$ cat src/rtl/calc_pkg.sv
// Shared key codes, FSM state encoding and default operand size for the
// calculator entry controller.
package calc_pkg;

    localparam int unsigned DIGITS_DEF = 6;

    localparam logic [3:0] KEY_ADD = 4'hA;
    localparam logic [3:0] KEY_SUB = 4'hB;
    localparam logic [3:0] KEY_MUL = 4'hC;
    localparam logic [3:0] KEY_DIV = 4'hD;
    localparam logic [3:0] KEY_EQ  = 4'hE;
    localparam logic [3:0] KEY_CLR = 4'hF;

    typedef enum logic [2:0] {
        ENT_A  = 3'd0,
        OP     = 3'd1,
        ENT_B  = 3'd2,
        WAIT   = 3'd3,
        RESULT = 3'd4,
        ERR    = 3'd5
    } state_t;

    function automatic logic is_digit(input logic [3:0] k);
        return k <= 4'd9;
    endfunction

    function automatic logic is_op(input logic [3:0] k);
        return (k >= KEY_ADD) && (k <= KEY_DIV);
    endfunction

endpackage

$ cat src/rtl/bcd_entry_reg.sv
// One BCD operand register with digit counter: shift-in append with
// leading-zero suppression and saturation, plus clear and parallel load.
module bcd_entry_reg
    import calc_pkg::*;
#(
    parameter int unsigned DIGITS = DIGITS_DEF,
    parameter int unsigned DW     = 4*DIGITS,
    parameter int unsigned CW     = $clog2(DIGITS+1)
) (
    input  logic          CLK_1K,
    input  logic          RST,
    input  logic          clr,
    input  logic          load,
    input  logic          append,
    input  logic [3:0]    digit,
    input  logic [DW-1:0] load_val,
    input  logic [CW-1:0] load_cnt,
    output logic [DW-1:0] value,
    output logic [CW-1:0] cnt
);

    localparam logic [CW-1:0] MAX_CNT = CW'(DIGITS);

    logic do_shift;
    assign do_shift = append && (cnt < MAX_CNT) && !((digit == 4'd0) && (cnt == '0));

    always_ff @(posedge CLK_1K or posedge RST) begin
        if (RST) begin
            value <= '0;
            cnt   <= '0;
        end else if (clr) begin
            value <= '0;
            cnt   <= '0;
        end else if (load) begin
            value <= load_val;
            cnt   <= load_cnt;
        end else if (do_shift) begin
            value <= {value[DW-5:0], digit};
            cnt   <= cnt + 1'b1;
        end
    end

endmodule

$ cat src/rtl/calc_entry_fsm.sv
// Calculator key-entry controller: collects two BCD operands and an operator,
// hands them to an external ALU and sequences result/chaining/error handling.
module calc_entry_fsm
    import calc_pkg::*;
#(
    parameter int unsigned DIGITS = DIGITS_DEF,
    parameter int unsigned DW     = 4*DIGITS
) (
    input  logic                         CLK_1K,
    input  logic                         RST,
    input  logic                         key_valid,
    input  logic [3:0]                   key_value,
    input  logic                         alu_done,
    input  logic                         alu_err,
    input  logic [DW-1:0]                alu_result,
    output logic [DW-1:0]                num_a,
    output logic [DW-1:0]                num_b,
    output logic [3:0]                   opcode,
    output logic                         alu_start,
    output logic [DW-1:0]                disp_num,
    output logic [$clog2(DIGITS+1)-1:0]  cnt_a,
    output logic [$clog2(DIGITS+1)-1:0]  cnt_b,
    output logic [2:0]                   state,
    output logic                         err
);

    localparam int unsigned CW = $clog2(DIGITS+1);

    state_t        st;
    logic [3:0]    pend;
    logic          k_digit, k_op, k_eq, k_clr;
    logic          done_ok, done_bad;
    logic          a_load, a_append, b_clr, b_load, b_append;
    logic [DW-1:0] key_ext, a_load_val;
    logic [CW-1:0] key_cnt, a_load_cnt;

    assign k_digit = key_valid && is_digit(key_value);
    assign k_op    = key_valid && is_op(key_value);
    assign k_eq    = key_valid && (key_value == KEY_EQ);
    assign k_clr   = key_valid && (key_value == KEY_CLR);

    // alu_start doubles as the "first cycle in WAIT" flag, masking alu_done there
    assign done_ok  = (st == WAIT) && !alu_start && !k_clr && alu_done && !alu_err;
    assign done_bad = (st == WAIT) && !alu_start && !k_clr && alu_done &&  alu_err;

    assign key_ext = {{(DW-4){1'b0}}, key_value};
    assign key_cnt = {{(CW-1){1'b0}}, (key_value != 4'd0)};

    always_comb begin
        a_load     = done_ok || ((st == RESULT) && k_digit);
        a_load_val = done_ok ? alu_result : key_ext;
        a_load_cnt = done_ok ? CW'(DIGITS) : key_cnt;
        a_append   = (st == ENT_A) && k_digit;
        b_clr      = k_clr || done_ok;
        // first B digit from OP is a load so num_b starts fresh
        b_load     = (st == OP) && k_digit;
        b_append   = (st == ENT_B) && k_digit;
    end

    bcd_entry_reg #(.DIGITS(DIGITS), .DW(DW), .CW(CW)) u_reg_a (
        .CLK_1K   (CLK_1K),
        .RST      (RST),
        .clr      (k_clr),
        .load     (a_load),
        .append   (a_append),
        .digit    (key_value),
        .load_val (a_load_val),
        .load_cnt (a_load_cnt),
        .value    (num_a),
        .cnt      (cnt_a)
    );

    bcd_entry_reg #(.DIGITS(DIGITS), .DW(DW), .CW(CW)) u_reg_b (
        .CLK_1K   (CLK_1K),
        .RST      (RST),
        .clr      (b_clr),
        .load     (b_load),
        .append   (b_append),
        .digit    (key_value),
        .load_val (key_ext),
        .load_cnt (key_cnt),
        .value    (num_b),
        .cnt      (cnt_b)
    );

    always_ff @(posedge CLK_1K or posedge RST) begin
        if (RST) begin
            st        <= ENT_A;
            opcode    <= '0;
            pend      <= '0;
            alu_start <= 1'b0;
            err       <= 1'b0;
        end else begin
            alu_start <= 1'b0;
            if (k_clr) begin
                st     <= ENT_A;
                opcode <= '0;
                pend   <= '0;
                err    <= 1'b0;
            end else begin
                case (st)
                    ENT_A: begin
                        if (k_op) begin
                            opcode <= key_value;
                            st     <= OP;
                        end
                    end
                    OP: begin
                        if (k_op) begin
                            opcode <= key_value;
                        end else if (k_digit) begin
                            st <= ENT_B;
                        end
                    end
                    ENT_B: begin
                        if (k_eq || k_op) begin
                            pend      <= k_op ? key_value : 4'd0;
                            st        <= WAIT;
                            alu_start <= 1'b1;
                        end
                    end
                    WAIT: begin
                        if (done_bad) begin
                            st  <= ERR;
                            err <= 1'b1;
                        end else if (done_ok) begin
                            opcode <= pend;
                            st     <= (pend != 4'd0) ? OP : RESULT;
                        end
                    end
                    RESULT: begin
                        if (k_digit) begin
                            st <= ENT_A;
                        end else if (k_op) begin
                            opcode <= key_value;
                            st     <= OP;
                        end
                    end
                    ERR:     ;
                    default: st <= ENT_A;
                endcase
            end
        end
    end

    assign state    = st;
    assign disp_num = (st == ENT_B) ? num_b : num_a;

endmodule
$ cat config.mk
export PLATFORM = ihp-sg13g2
export DESIGN_NAME = calc_entry_fsm
export DESIGN_NICKNAME = d
export VERILOG_FILES = /design/src/rtl/calc_pkg.sv /design/src/rtl/bcd_entry_reg.sv /design/src/rtl/calc_entry_fsm.sv
export SDC_FILE = /design/constraint.sdc
export NUM_CORES = 1
export LEC_CHECK = 0
export BUFFER_PORTS_ARGS = -buffer_cell sg13g2_buf_4
export CORE_MARGIN = 24
export CORE_UTILIZATION = 54
export CTS_BUF_LIST = sg13g2_buf_16
export CTS_CLUSTER_DIAMETER = 100
export DETAILED_ROUTE_END_ITERATION = 12
export PLACE_DENSITY = 0.87
export SYNTH_ARGS = -nofsm -noshare
export SYNTH_HDL_FRONTEND = slang
export SYNTH_SLANG_ARGS = --single-unit
$ cat constraint.sdc
create_clock -name CLK_1K -period 2.26 [get_ports CLK_1K]
set_clock_uncertainty 0.05 [all_clocks]
set_input_delay 0.226 -clock CLK_1K [delete_from_list [all_inputs] [get_ports CLK_1K]]
set_output_delay 0.226 -clock CLK_1K [all_outputs]
set_load 0.005 [all_outputs]
==> results of run 1 <==
[state kept, by name, summed over array words and instances, names as in the netlist]
signal,flops
alu_start,1
err,1
opcode,4
pend,4
state,3
u_reg_a.cnt,3
u_reg_a.value,24
u_reg_b.cnt,3
u_reg_b.value,24
[routing by layer]
| metal | GRT usage [%] | part of all wire [%] | vias up |
|---|---|---|---|
| Metal5 | 0 | 0 | - |
| Metal4 | 0.277 | 3.9 | 0 |
| Metal3 | 13.9 | 45 | 117 |
| Metal2 | 22.6 | 51 | 1697 |
| Metal1 | - | - | 1810 |
[power by group through the flow]
stage / clock, W / combinational, W / sequential (W)
2_1_floorplan: 0 / 0.000790 / 0.00234
3_3_place_gp: 0 / 0.00159 / 0.00241
3_5_place_dp: 0 / 0.00163 / 0.00242
4_1_cts: 0.00154 / 0.00165 / 0.00242
5_1_grt: 0.00159 / 0.00177 / 0.00246
6_report: 0.00153 / 0.00162 / 0.00242
[placed cells by master (no fill, tap or decap)]
master	count
nand3_1	44
and2_1	18
nand2_1	80
a21o_1	2
nor3_2	4
xnor2_1	2
nor4_2	1
a21oi_1	31
nor3_1	6
a21oi_2	10
or2_1	3
o21ai_1	15
buf_1	40
buf_16	17
dfrbpq_1	67
buf_2	1
or3_1	2
nor2b_1	4
nor2_2	5
inv_1	23
and3_2	1
nand3b_1	2
nor4_1	2
a22oi_1	6
buf_4	119
nor2_1	16
nand4_1	1
nand2_2	12
and4_1	1
nand2b_1	6
and3_1	3
mux2_1	37
a221oi_1	2
[cell usage after synthesis (all sizes together)]
| master | n | area (sq um) |
|---|---|---|
| nand2 | 92 | 711 |
| dfrbpq | 67 | 3280 |
| nand3 | 44 | 399 |
| a21oi | 41 | 426 |
| mux2 | 37 | 671 |
| buf | 31 | 392 |
| nor2 | 21 | 171 |
| and2 | 18 | 163 |
| o21ai | 15 | 136 |
| inv | 10 | 54.4 |
| nor3 | 10 | 120 |
| a22oi | 6 | 65.1 |
| nand2b | 6 | 54.4 |
| and3 | 4 | 50.8 |
| nor2b | 4 | 36.3 |
| nor4 | 3 | 43.5 |
| or2 | 3 | 27.2 |
| a21o | 2 | 25.4 |
| a221oi | 2 | 29.0 |
| nand3b | 2 | 25.4 |
| or3 | 2 | 25.4 |
| xnor2 | 2 | 29.0 |
| and4 | 1 | 14.5 |
| nand4 | 1 | 10.9 |
[logic make-up after synthesis]
kind of cell	count (synthesis)	share of synthesized area (%)
XOR/XNOR	2	0.417
flip-flops	67	47.1
AND/OR/NAND/NOR	211	26.6
AO/OA/AOI/OAI	66	9.79
buffers and inverters	41	6.41
multiplexers	37	9.64
[stage by stage]
stage	util (%)	area (sq um)	hold WS, ns
5_1_grt	76.0	9440	0.139
2_1_floorplan	-	6960	0.221
6_report	76.0	9440	0.158
3_3_place_gp	69.2	8600	0.243
3_5_place_dp	69.2	8600	0.253
4_1_cts	76.0	9440	0.141
[worst min-delay path: cells and delay by family]
| family | cells | cell delay, ns |
|---|---|---|
| simple gates | 2 | 0.09 |
| buf+inv | 1 | 0.06 |
[worst max-delay path by stage]
stage	to	cells past startpoint	startpoint	slack (ns)
floorplan	alu_start	1	RST	0.61
global placement	u_reg_a.value[1]	8	key_value[3]	0.42
detailed placement	u_reg_a.value[9]	8	key_value[3]	0.43
CTS	disp_num[12]	6	state[2]	0.28
global route	disp_num[13]	6	state[2]	0.14
finish	disp_num[6]	6	state[2]	0.26
[layout make-up]
| type | count | area share (%) |
|---|---|---|
| inverter | 10 | 0.577 |
| clock buffer | 17 | 8.17 |
| multi-input combinational | 316 | 34.3 |
| sequential | 67 | 34.8 |
| clock inverter | 13 | 0.750 |
| timing repair buffer | 160 | 21.5 |
==> results.json, run 1 <==
{
  "fin_total_pwr_w": 0.00557,
  "maxClockFrequency_mhz": 499,
  "dr.pass1.iters": 4,
  "synth.net_count": 457,
  "internal_power_w": 0.00421,
  "status": "complete, but fails checks",
  "critPathArrivalTime_ns": 1.73,
  "final.setup.worst_slack_ns": 0.257,
  "crit_top_cell": "buf_1",
  "whs_path_depth": 3,
  "final-hold-violation-count": 0,
  "hold_buffers": 0,
  "hold_class": "input port to flop",
  "p_switching_w": 0.00136,
  "drv_fanout": 1,
  "drv_cap": 0,
  "metal4RoutedLength_microns": 674,
  "route.vias.total": 3624,
  "drtIter0Drc": 219,
  "reg2reg_depth": 7,
  "grt_usage_pct": 8.96,
  "first_global_vias": 3661,
  "grt.overflow.total": 0,
  "io_pins": 120,
  "dp_hpwl_microns": 13700,
  "clkSlewWorstSetupHoldPaths_ns": 0.02,
  "finalNonFillerCells": 583,
  "crit_path_cell_trace": "nand2b_1 > nor2_1 > buf_1 > buf_1 > mux2_1 > buf_4",
  "fin_crit_sh_pct": 88.6,
  "setup-violations-final": 0,
  "crit_family": "buffers and inverters",
  "core_area_sq_um": 12400,
  "grt_first_pass_wirelength_microns": 26300,
  "h-tree-depth": 4,
  "wl_metal3_microns": 7690,
  "fin_crit_ns": 2.00,
  "rsz0062_at_grt": "false",
  "regArea_sq_um": 3280,
  "via_per_inst": 6.22,
  "netlist_area_sq_um": 6960,
  "placement.io_buffers": 119,
  "routedLengthmetal2_microns": 8730,
  "drive_above_1_share_pct": 29.2,
  "final_nets": 605,
  "rows": 29,
  "cts.sinks": 67,
  "synth_cell_type_count": 34,
  "cts_buffers": 17,
  "power.static_leakage_nw": 279,
  "relSlewSlack_pct": 85.0,
  "postCtsSetupRepairBufs": 0,
  "ctsResizeCount": 0,
  "yosys_register_bits": 67,
  "syn_inst": 424,
  "final_antenna_net_count": 0,
  "criticalPathCategory": "flop to output port",
  "tightest_slew_ns": 0.377,
  "antennaDiodeCount": 0,
  "r2r-end": "u_reg_b.value[12]",
  "die_h_microns": 162,
  "cts-root-buf": "buf_16",
  "cts_tree": "done",
  "routed_wl_microns": 17100,
  "power_frac_seq_pct": 43.4,
  "setup.worst_path.end_class": "output port",
  "ys_seq_area_share_pct": 47.1,
  "dieWidth_microns": 162,
  "ir_drop_uv": 8000,
  "critPathMaxFanout": 8,
  "power.share.combinational_pct": 29.1,
  "fillers": 502,
  "maxSlewViolCount": 0,
  "cp_num_buf_inv": 3,
  "yosysWarningCount": 1,
  "critPathSlowestCell": "nor2_1",
  "initial_core_util_pct": 56.1,
  "wl_per_cell_microns": 29.3,
  "multi_input_area_sq_um": 3240,
  "reg2reg_from": "state[2]",
  "post-place-ws_ns": 0.433,
  "grt_max_degree": 17,
  "syn_avg_cell_area_sq_um": 16.4,
  "r2r_setup_slack_ns": 0.50,
  "required_ns": 1.98,
  "hold_path_end": "u_reg_a.value[8]",
  "clock_path_buffers": 2,
  "hp-start": "alu_result[8]",
  "n_tap_cell": 0,
  "dp_cells": 553,
  "gp_congestion": 0.584,
  "switching_share_pct": 24.5,
  "power_frac_clock_pct": 27.5,
  "syn_to_final_growth_pct": 35.6,
  "drc_errors": 0,
  "power-per-cell-area_nw_per_um2": 590,
  "tns_ns": 0,
  "violations": "fanout limit",
  "clock_latency_ns": 0.21,
  "antenna_found_initial": 0,
  "slowest_delay_ns": 0.34,
  "start_kind": "flop",
  "dieArea_sq_um": 26100
}
(Power assumes the default switching activity.)
==> inputs of run 2 (changes only) <==
- CELL_PAD_IN_SITES_DETAIL_PLACEMENT: default -> 1
- CELL_PAD_IN_SITES_GLOBAL_PLACEMENT: default -> 1
- CORE_UTILIZATION: 54 -> 42
- CTS_CLUSTER_DIAMETER: 100 -> default
- SLEW_MARGIN: default -> 10
==> run 2 against run 1 <==
  * The flow still finishes with violations (fanout limit)
  * Sequential power is essentially flat
  * Non-clock buffer count shrank 1
  * Cell area is essentially flat
  * Critical path type unchanged
==> results.json, run 2 (synthesized netlist as in run 1, its figures left out) <==
{
  "internal_power_w": 0.00421,
  "critPathMaxFanout": 8,
  "die_h_microns": 177,
  "postCtsSetupRepairBufs": 0,
  "final_antenna_net_count": 0,
  "reg2reg_depth": 7,
  "drtIter0Drc": 193,
  "fillers": 1052,
  "n_tap_cell": 0,
  "cts.sinks": 67,
  "grt.overflow.total": 0,
  "fin_util_pct": 58.8,
  "multi_input_area_sq_um": 3240,
  "power-per-cell-area_nw_per_um2": 598,
  "cts-root-buf": "buf_16",
  "h-tree-depth": 4,
  "maxClockFrequency_mhz": 536,
  "gp_congestion": 0.569,
  "drive_above_1_share_pct": 29.0,
  "antenna_found_initial": 0,
  "tns_ns": 0,
  "setup.worst_path.end_class": "output port",
  "regArea_sq_um": 3280,
  "via_per_inst": 6.28,
  "hold_buffers": 0,
  "start_kind": "flop",
  "ir_drop_uv": 11300,
  "cts_tree": "done",
  "critPathArrivalTime_ns": 1.59,
  "fin_hold_ws_ns": 0.147,
  "biggestRegsByFlops": "u_reg_a.value (24), u_reg_b.value (24)",
  "syn_to_final_growth_pct": 35.4,
  "place_area_sq_um": 8590,
  "switching_share_pct": 25.4,
  "cts_buffers": 17,
  "criticalPathCategory": "flop to output port",
  "drv_cap": 0,
  "initial_core_util_pct": 43.4,
  "dr.pass1.iters": 5,
  "power_frac_seq_pct": 43.2,
  "placement.io_buffers": 119,
  "clock_latency_ns": 0.22,
  "core_area_sq_um": 16000,
  "clkSlewWorstSetupHoldPaths_ns": 0.02,
  "dieWidth_microns": 177,
  "stdcell_area_sq_um": 9430,
  "final-hold-violation-count": 0,
  "final_nets": 604,
  "routed_wl_microns": 19900,
  "fin_crit_ns": 1.86,
  "rows": 33,
  "grt_usage_pct": 8.83,
  "r2r_setup_slack_ns": 0.46,
  "dp_hpwl_microns": 15400,
  "whs_path_depth": 3,
  "first_global_vias": 3882,
  "route.vias.total": 3654,
  "rsz0062_at_grt": "false",
  "power.share.combinational_pct": 29.3,
  "grt_max_degree": 17,
  "ctsResizeCount": 0,
  "io_pins": 120,
  "power_frac_clock_pct": 27.5,
  "drv_fanout": 1,
  "drc_errors": 0,
  "hold_class": "input port to flop",
  "violations": "fanout limit",
  "maxSlewViolCount": 0,
  "grt_first_pass_wirelength_microns": 30200,
  "power.static_leakage_nw": 430,
  "final_common_cell": "buf_4",
  "hp-start": "alu_result[6]",
  "r2r-end": "u_reg_b.value[10]",
  "required_ns": 1.98,
  "tightest_slew_ns": 0.455,
  "status": "complete, but fails checks",
  "fin_total_pwr_w": 0.00564,
  "hold_path_end": "u_reg_a.value[6]",
  "clock_path_buffers": 2,
  "reg2reg_from": "state[0]",
  "wl_per_cell_microns": 34.2,
  "relSlewSlack_pct": 81.8,
  "layout_common_cells": "buf_4 (119), nand2_1 (80), dfrbpq_1 (67)",
  "fin_crit_sh_pct": 82.5,
  "p_switching_w": 0.00143,
  "dieArea_sq_um": 31200,
  "setup-violations-final": 0,
  "antennaDiodeCount": 0
}
run 2: layout make-up:
cell class	instances	area share, %
clock buffer	17	8.18
timing repair buffer	159	21.4
multi-input combinational	316	34.3
clock inverter	13	0.750
sequential	67	34.8
inverter	10	0.577
run 2: critical path, stage by stage, from the launching register on:
cell	delay, ns
dfrbpq_1	0.21
buf_1	0.13
buf_1	0.13
nor2_1	0.29
buf_1	0.29
mux2_1	0.23
buf_4	0.09
run 2: power by group through the flow:
stage / Clock, W / Sequential [W] / Combinational (W)
after floorplan: 0 / 0.00234 / 0.000790
after global placement: 0 / 0.00243 / 0.00160
after detailed placement: 0 / 0.00245 / 0.00166
after CTS: 0.00156 / 0.00244 / 0.00169
after global routing: 0.00162 / 0.00249 / 0.00181
final: 0.00155 / 0.00244 / 0.00165
run 2: per-stage QoR:
step                worst slack (ns)  std cells
CTS                            0.387        582
finish                         0.395        582
detailed placement             0.501        552
global route                   0.257        582
floorplan                      0.605        424
global placement               0.598        552
run 2: routing by layer:
| layer | share of wire [%] | global-route usage, % | wire (microns) |
|---|---|---|---|
| Metal5 | 0.060 | 0 | 12 |
| Metal4 | 3.1 | 0.101 | 611 |
| Metal3 | 43 | 13.3 | 8620 |
| Metal2 | 54 | 23.0 | 10700 |
run 2: worst max-delay path by stage:
stage / from / endpoint / slack (ns) / cells past startpoint
2_1_floorplan: RST / alu_start / 0.61 / 1
3_3_place_gp: state[0] / u_reg_b.value[16] / 0.60 / 7
3_5_place_dp: key_value[3] / u_reg_a.value[20] / 0.50 / 7
4_1_cts: state[0] / disp_num[3] / 0.39 / 6
5_1_grt: state[0] / disp_num[3] / 0.26 / 6
6_report: state[0] / disp_num[8] / 0.40 / 6
==> inputs of run 3 (changes only) <==
- clock period: 2.26 -> 1.9 ns (I/O delays scaled with it)
==> run 3 against run 2 <==
  * The run still ends with fanout limit unresolved
  * Global-route usage rose by 0.15 points
  * First-iteration DRC count up 11%
  * Critical endpoint is now disp_num[14]
  * Clock power is 18% higher
  * Cell count rose by 0.69%
  * Wire length rose by 2.5%
  * Worst setup slack got worse by 0.21 ns
  * Via count increased by 0.22%
  * Cell area is 0.65% higher
  * Sequential power increased by 18%
  * Sequential share of layout area down 0.23 points
  * Die area is the same
==> results.json, run 3 (synthesized netlist as in run 1, its figures left out) <==
{
  "status": "complete, but fails checks",
  "violations": "fanout limit",
  "fin_util_pct": 59.2,
  "critPathSlowestCell": "dfrbpq_1",
  "wl_per_cell_microns": 34.9,
  "via_per_inst": 6.25,
  "grt_max_degree": 17,
  "grt.overflow.total": 0,
  "drtIter0Drc": 214,
  "final-hold-violation-count": 0,
  "die_h_microns": 177,
  "power_frac_seq_pct": 42.9,
  "tightest_slew_ns": 0.337,
  "hold_class": "input port to flop",
  "reg2reg_depth": 7,
  "crit_start": "state[0]",
  "clkSlewWorstSetupHoldPaths_ns": 0.02,
  "placement.io_buffers": 119,
  "clock_latency_ns": 0.21,
  "biggestRegsByFlops": "u_reg_a.value (24), u_reg_b.value (24)",
  "tns_ns": 0,
  "cp.depth": 5,
  "critPathArrivalTime_ns": 1.47,
  "initial_core_util_pct": 43.4,
  "start_kind": "flop",
  "internal_power_w": 0.00502,
  "final.setup.worst_slack_ns": 0.186,
  "dr.pass1.iters": 4,
  "h-tree-depth": 4,
  "syn_to_final_growth_pct": 36.3,
  "setup.worst_path.end_class": "output port",
  "clock_path_buffers": 2,
  "whs_path_depth": 3,
  "cts_buffers": 17,
  "layout_common_cells": "buf_4 (120), nand2_1 (80), dfrbpq_1 (67)",
  "final_antenna_net_count": 0,
  "route.vias.total": 3662,
  "wl_metal3_microns": 8870,
  "antennaDiodeCount": 0,
  "routed_wl_microns": 20400,
  "fin_crit_ns": 1.71,
  "final_common_cell": "buf_4",
  "core_area_sq_um": 16000,
  "crit_path_cell_trace": "buf_1 > or2_1 > buf_1 > mux2_1 > buf_4",
  "maxSlewViolCount": 0,
  "relSlewSlack_pct": 86.6,
  "cp_num_buf_inv": 3,
  "maxClockFrequency_mhz": 583,
  "n_tap_cell": 0,
  "drv_cap": 0,
  "gp_congestion": 0.572,
  "slowest_delay_ns": 0.25,
  "drive_above_1_share_pct": 29.9,
  "hp-start": "alu_result[10]",
  "metal4RoutedLength_microns": 360,
  "first_global_vias": 3928,
  "drv_fanout": 1,
  "criticalPathCategory": "flop to output port",
  "p_switching_w": 0.00172,
  "dp_hpwl_microns": 15600,
  "crit_top_cell": "buf_1",
  "cts.sinks": 67,
  "power_frac_clock_pct": 27.2,
  "dieWidth_microns": 177,
  "rows": 33,
  "final_nets": 608,
  "grt_usage_pct": 8.97,
  "critPathMaxFanout": 8,
  "cts-root-buf": "buf_16",
  "rsz0062_at_grt": "false",
  "power.static_leakage_nw": 427,
  "reg2reg_from": "state[0]",
  "postCtsSetupRepairBufs": 0,
  "ir_drop_uv": 15800,
  "required_ns": 1.66,
  "cts_tree": "done",
  "place_area_sq_um": 8650,
  "crit_family": "buffers and inverters",
  "power-per-cell-area_nw_per_um2": 710,
  "grt_first_pass_wirelength_microns": 30900,
  "stdcell_area_sq_um": 9490,
  "routedLengthmetal2_microns": 11200,
  "switching_share_pct": 25.5,
  "setup-violations-final": 0,
  "fin_crit_sh_pct": 90.2,
  "power.share.combinational_pct": 29.9,
  "post-place-ws_ns": 0.225,
  "io_pins": 120,
  "dieArea_sq_um": 31200,
  "antenna_found_initial": 0,
  "drc_errors": 0,
  "top_layer_used": "Metal5"
}
[run 3: changes by cell type in the layout (fill, tap and decap cells not counted)]
cell / previous run / this run
buf_4: 119 / 120
buf_8: 0 / 1
buf_1: 40 / 39
nor2_1: 16 / 15
buf_2: 0 / 3
nor2_2: 5 / 6
[run 3: timing repair]
action	in CTS	in global routing
resized for setup	0	1
hold buffers	0	0
setup endpoints to repair	0	8
endpoints found under the hold margin	0	0
[run 3: stage by stage]
step | cells | total power [W] | hold WS, ns
2_1_floorplan | 424 | 0.00372 | 0.221
3_3_place_gp | 556 | 0.00482 | 0.246
4_1_cts | 586 | 0.00679 | 0.112
5_1_grt | 586 | 0.00705 | 0.110
3_5_place_dp | 556 | 0.00489 | 0.248
6_report | 586 | 0.00674 | 0.125
[run 3: power groups by stage]
stage / sequential [W] / combinational, W / clock (W)
after floorplan: 0.00278 / 0.000940 / 0
after global placement: 0.00289 / 0.00193 / 0
after detailed placement: 0.00290 / 0.00199 / 0
after CTS: 0.00289 / 0.00204 / 0.00185
after global routing: 0.00295 / 0.00219 / 0.00192
final: 0.00289 / 0.00201 / 0.00183
[run 3: layout make-up]
class / count / area [sq um]
inverter: 10 / 54.4
timing repair buffer: 163 / 2080
clock inverter: 13 / 70.8
sequential: 67 / 3280
clock buffer: 17 / 771
multi-input combinational: 316 / 3240
fill: 1061 / 6550
[run 3: path summary, 6_finish.rpt]
path	end	slack, ns
worst max register to register	u_reg_a.value[19]	0.24
worst max-delay path	disp_num[14]	0.19
worst min-delay path	u_reg_a.value[10]	0.12
min in group asynchronous	u_reg_b.cnt[2]	0.31
max in group asynchronous	u_reg_b.value[5]	0.97
worst min register to register	pend[1]	0.26
[run 3: layer usage]
metal | track usage [%] | vias to the layer above
Metal1 | - | 1822
Metal2 | 23.2 | 1779
Metal3 | 13.6 | 57
Metal4 | 0.116 | 4
Metal5 | 0 | -
[run 3: worst reg2reg max path, stage delays in order, from the launching register on]
cell and delay, ns:
dfrbpq_1 0.25, nand3b_1 0.27, nor3_2 0.27, nor2_2 0.15, buf_1 0.16, buf_1 0.17, nand3_1 0.09, nand3_1 0.11
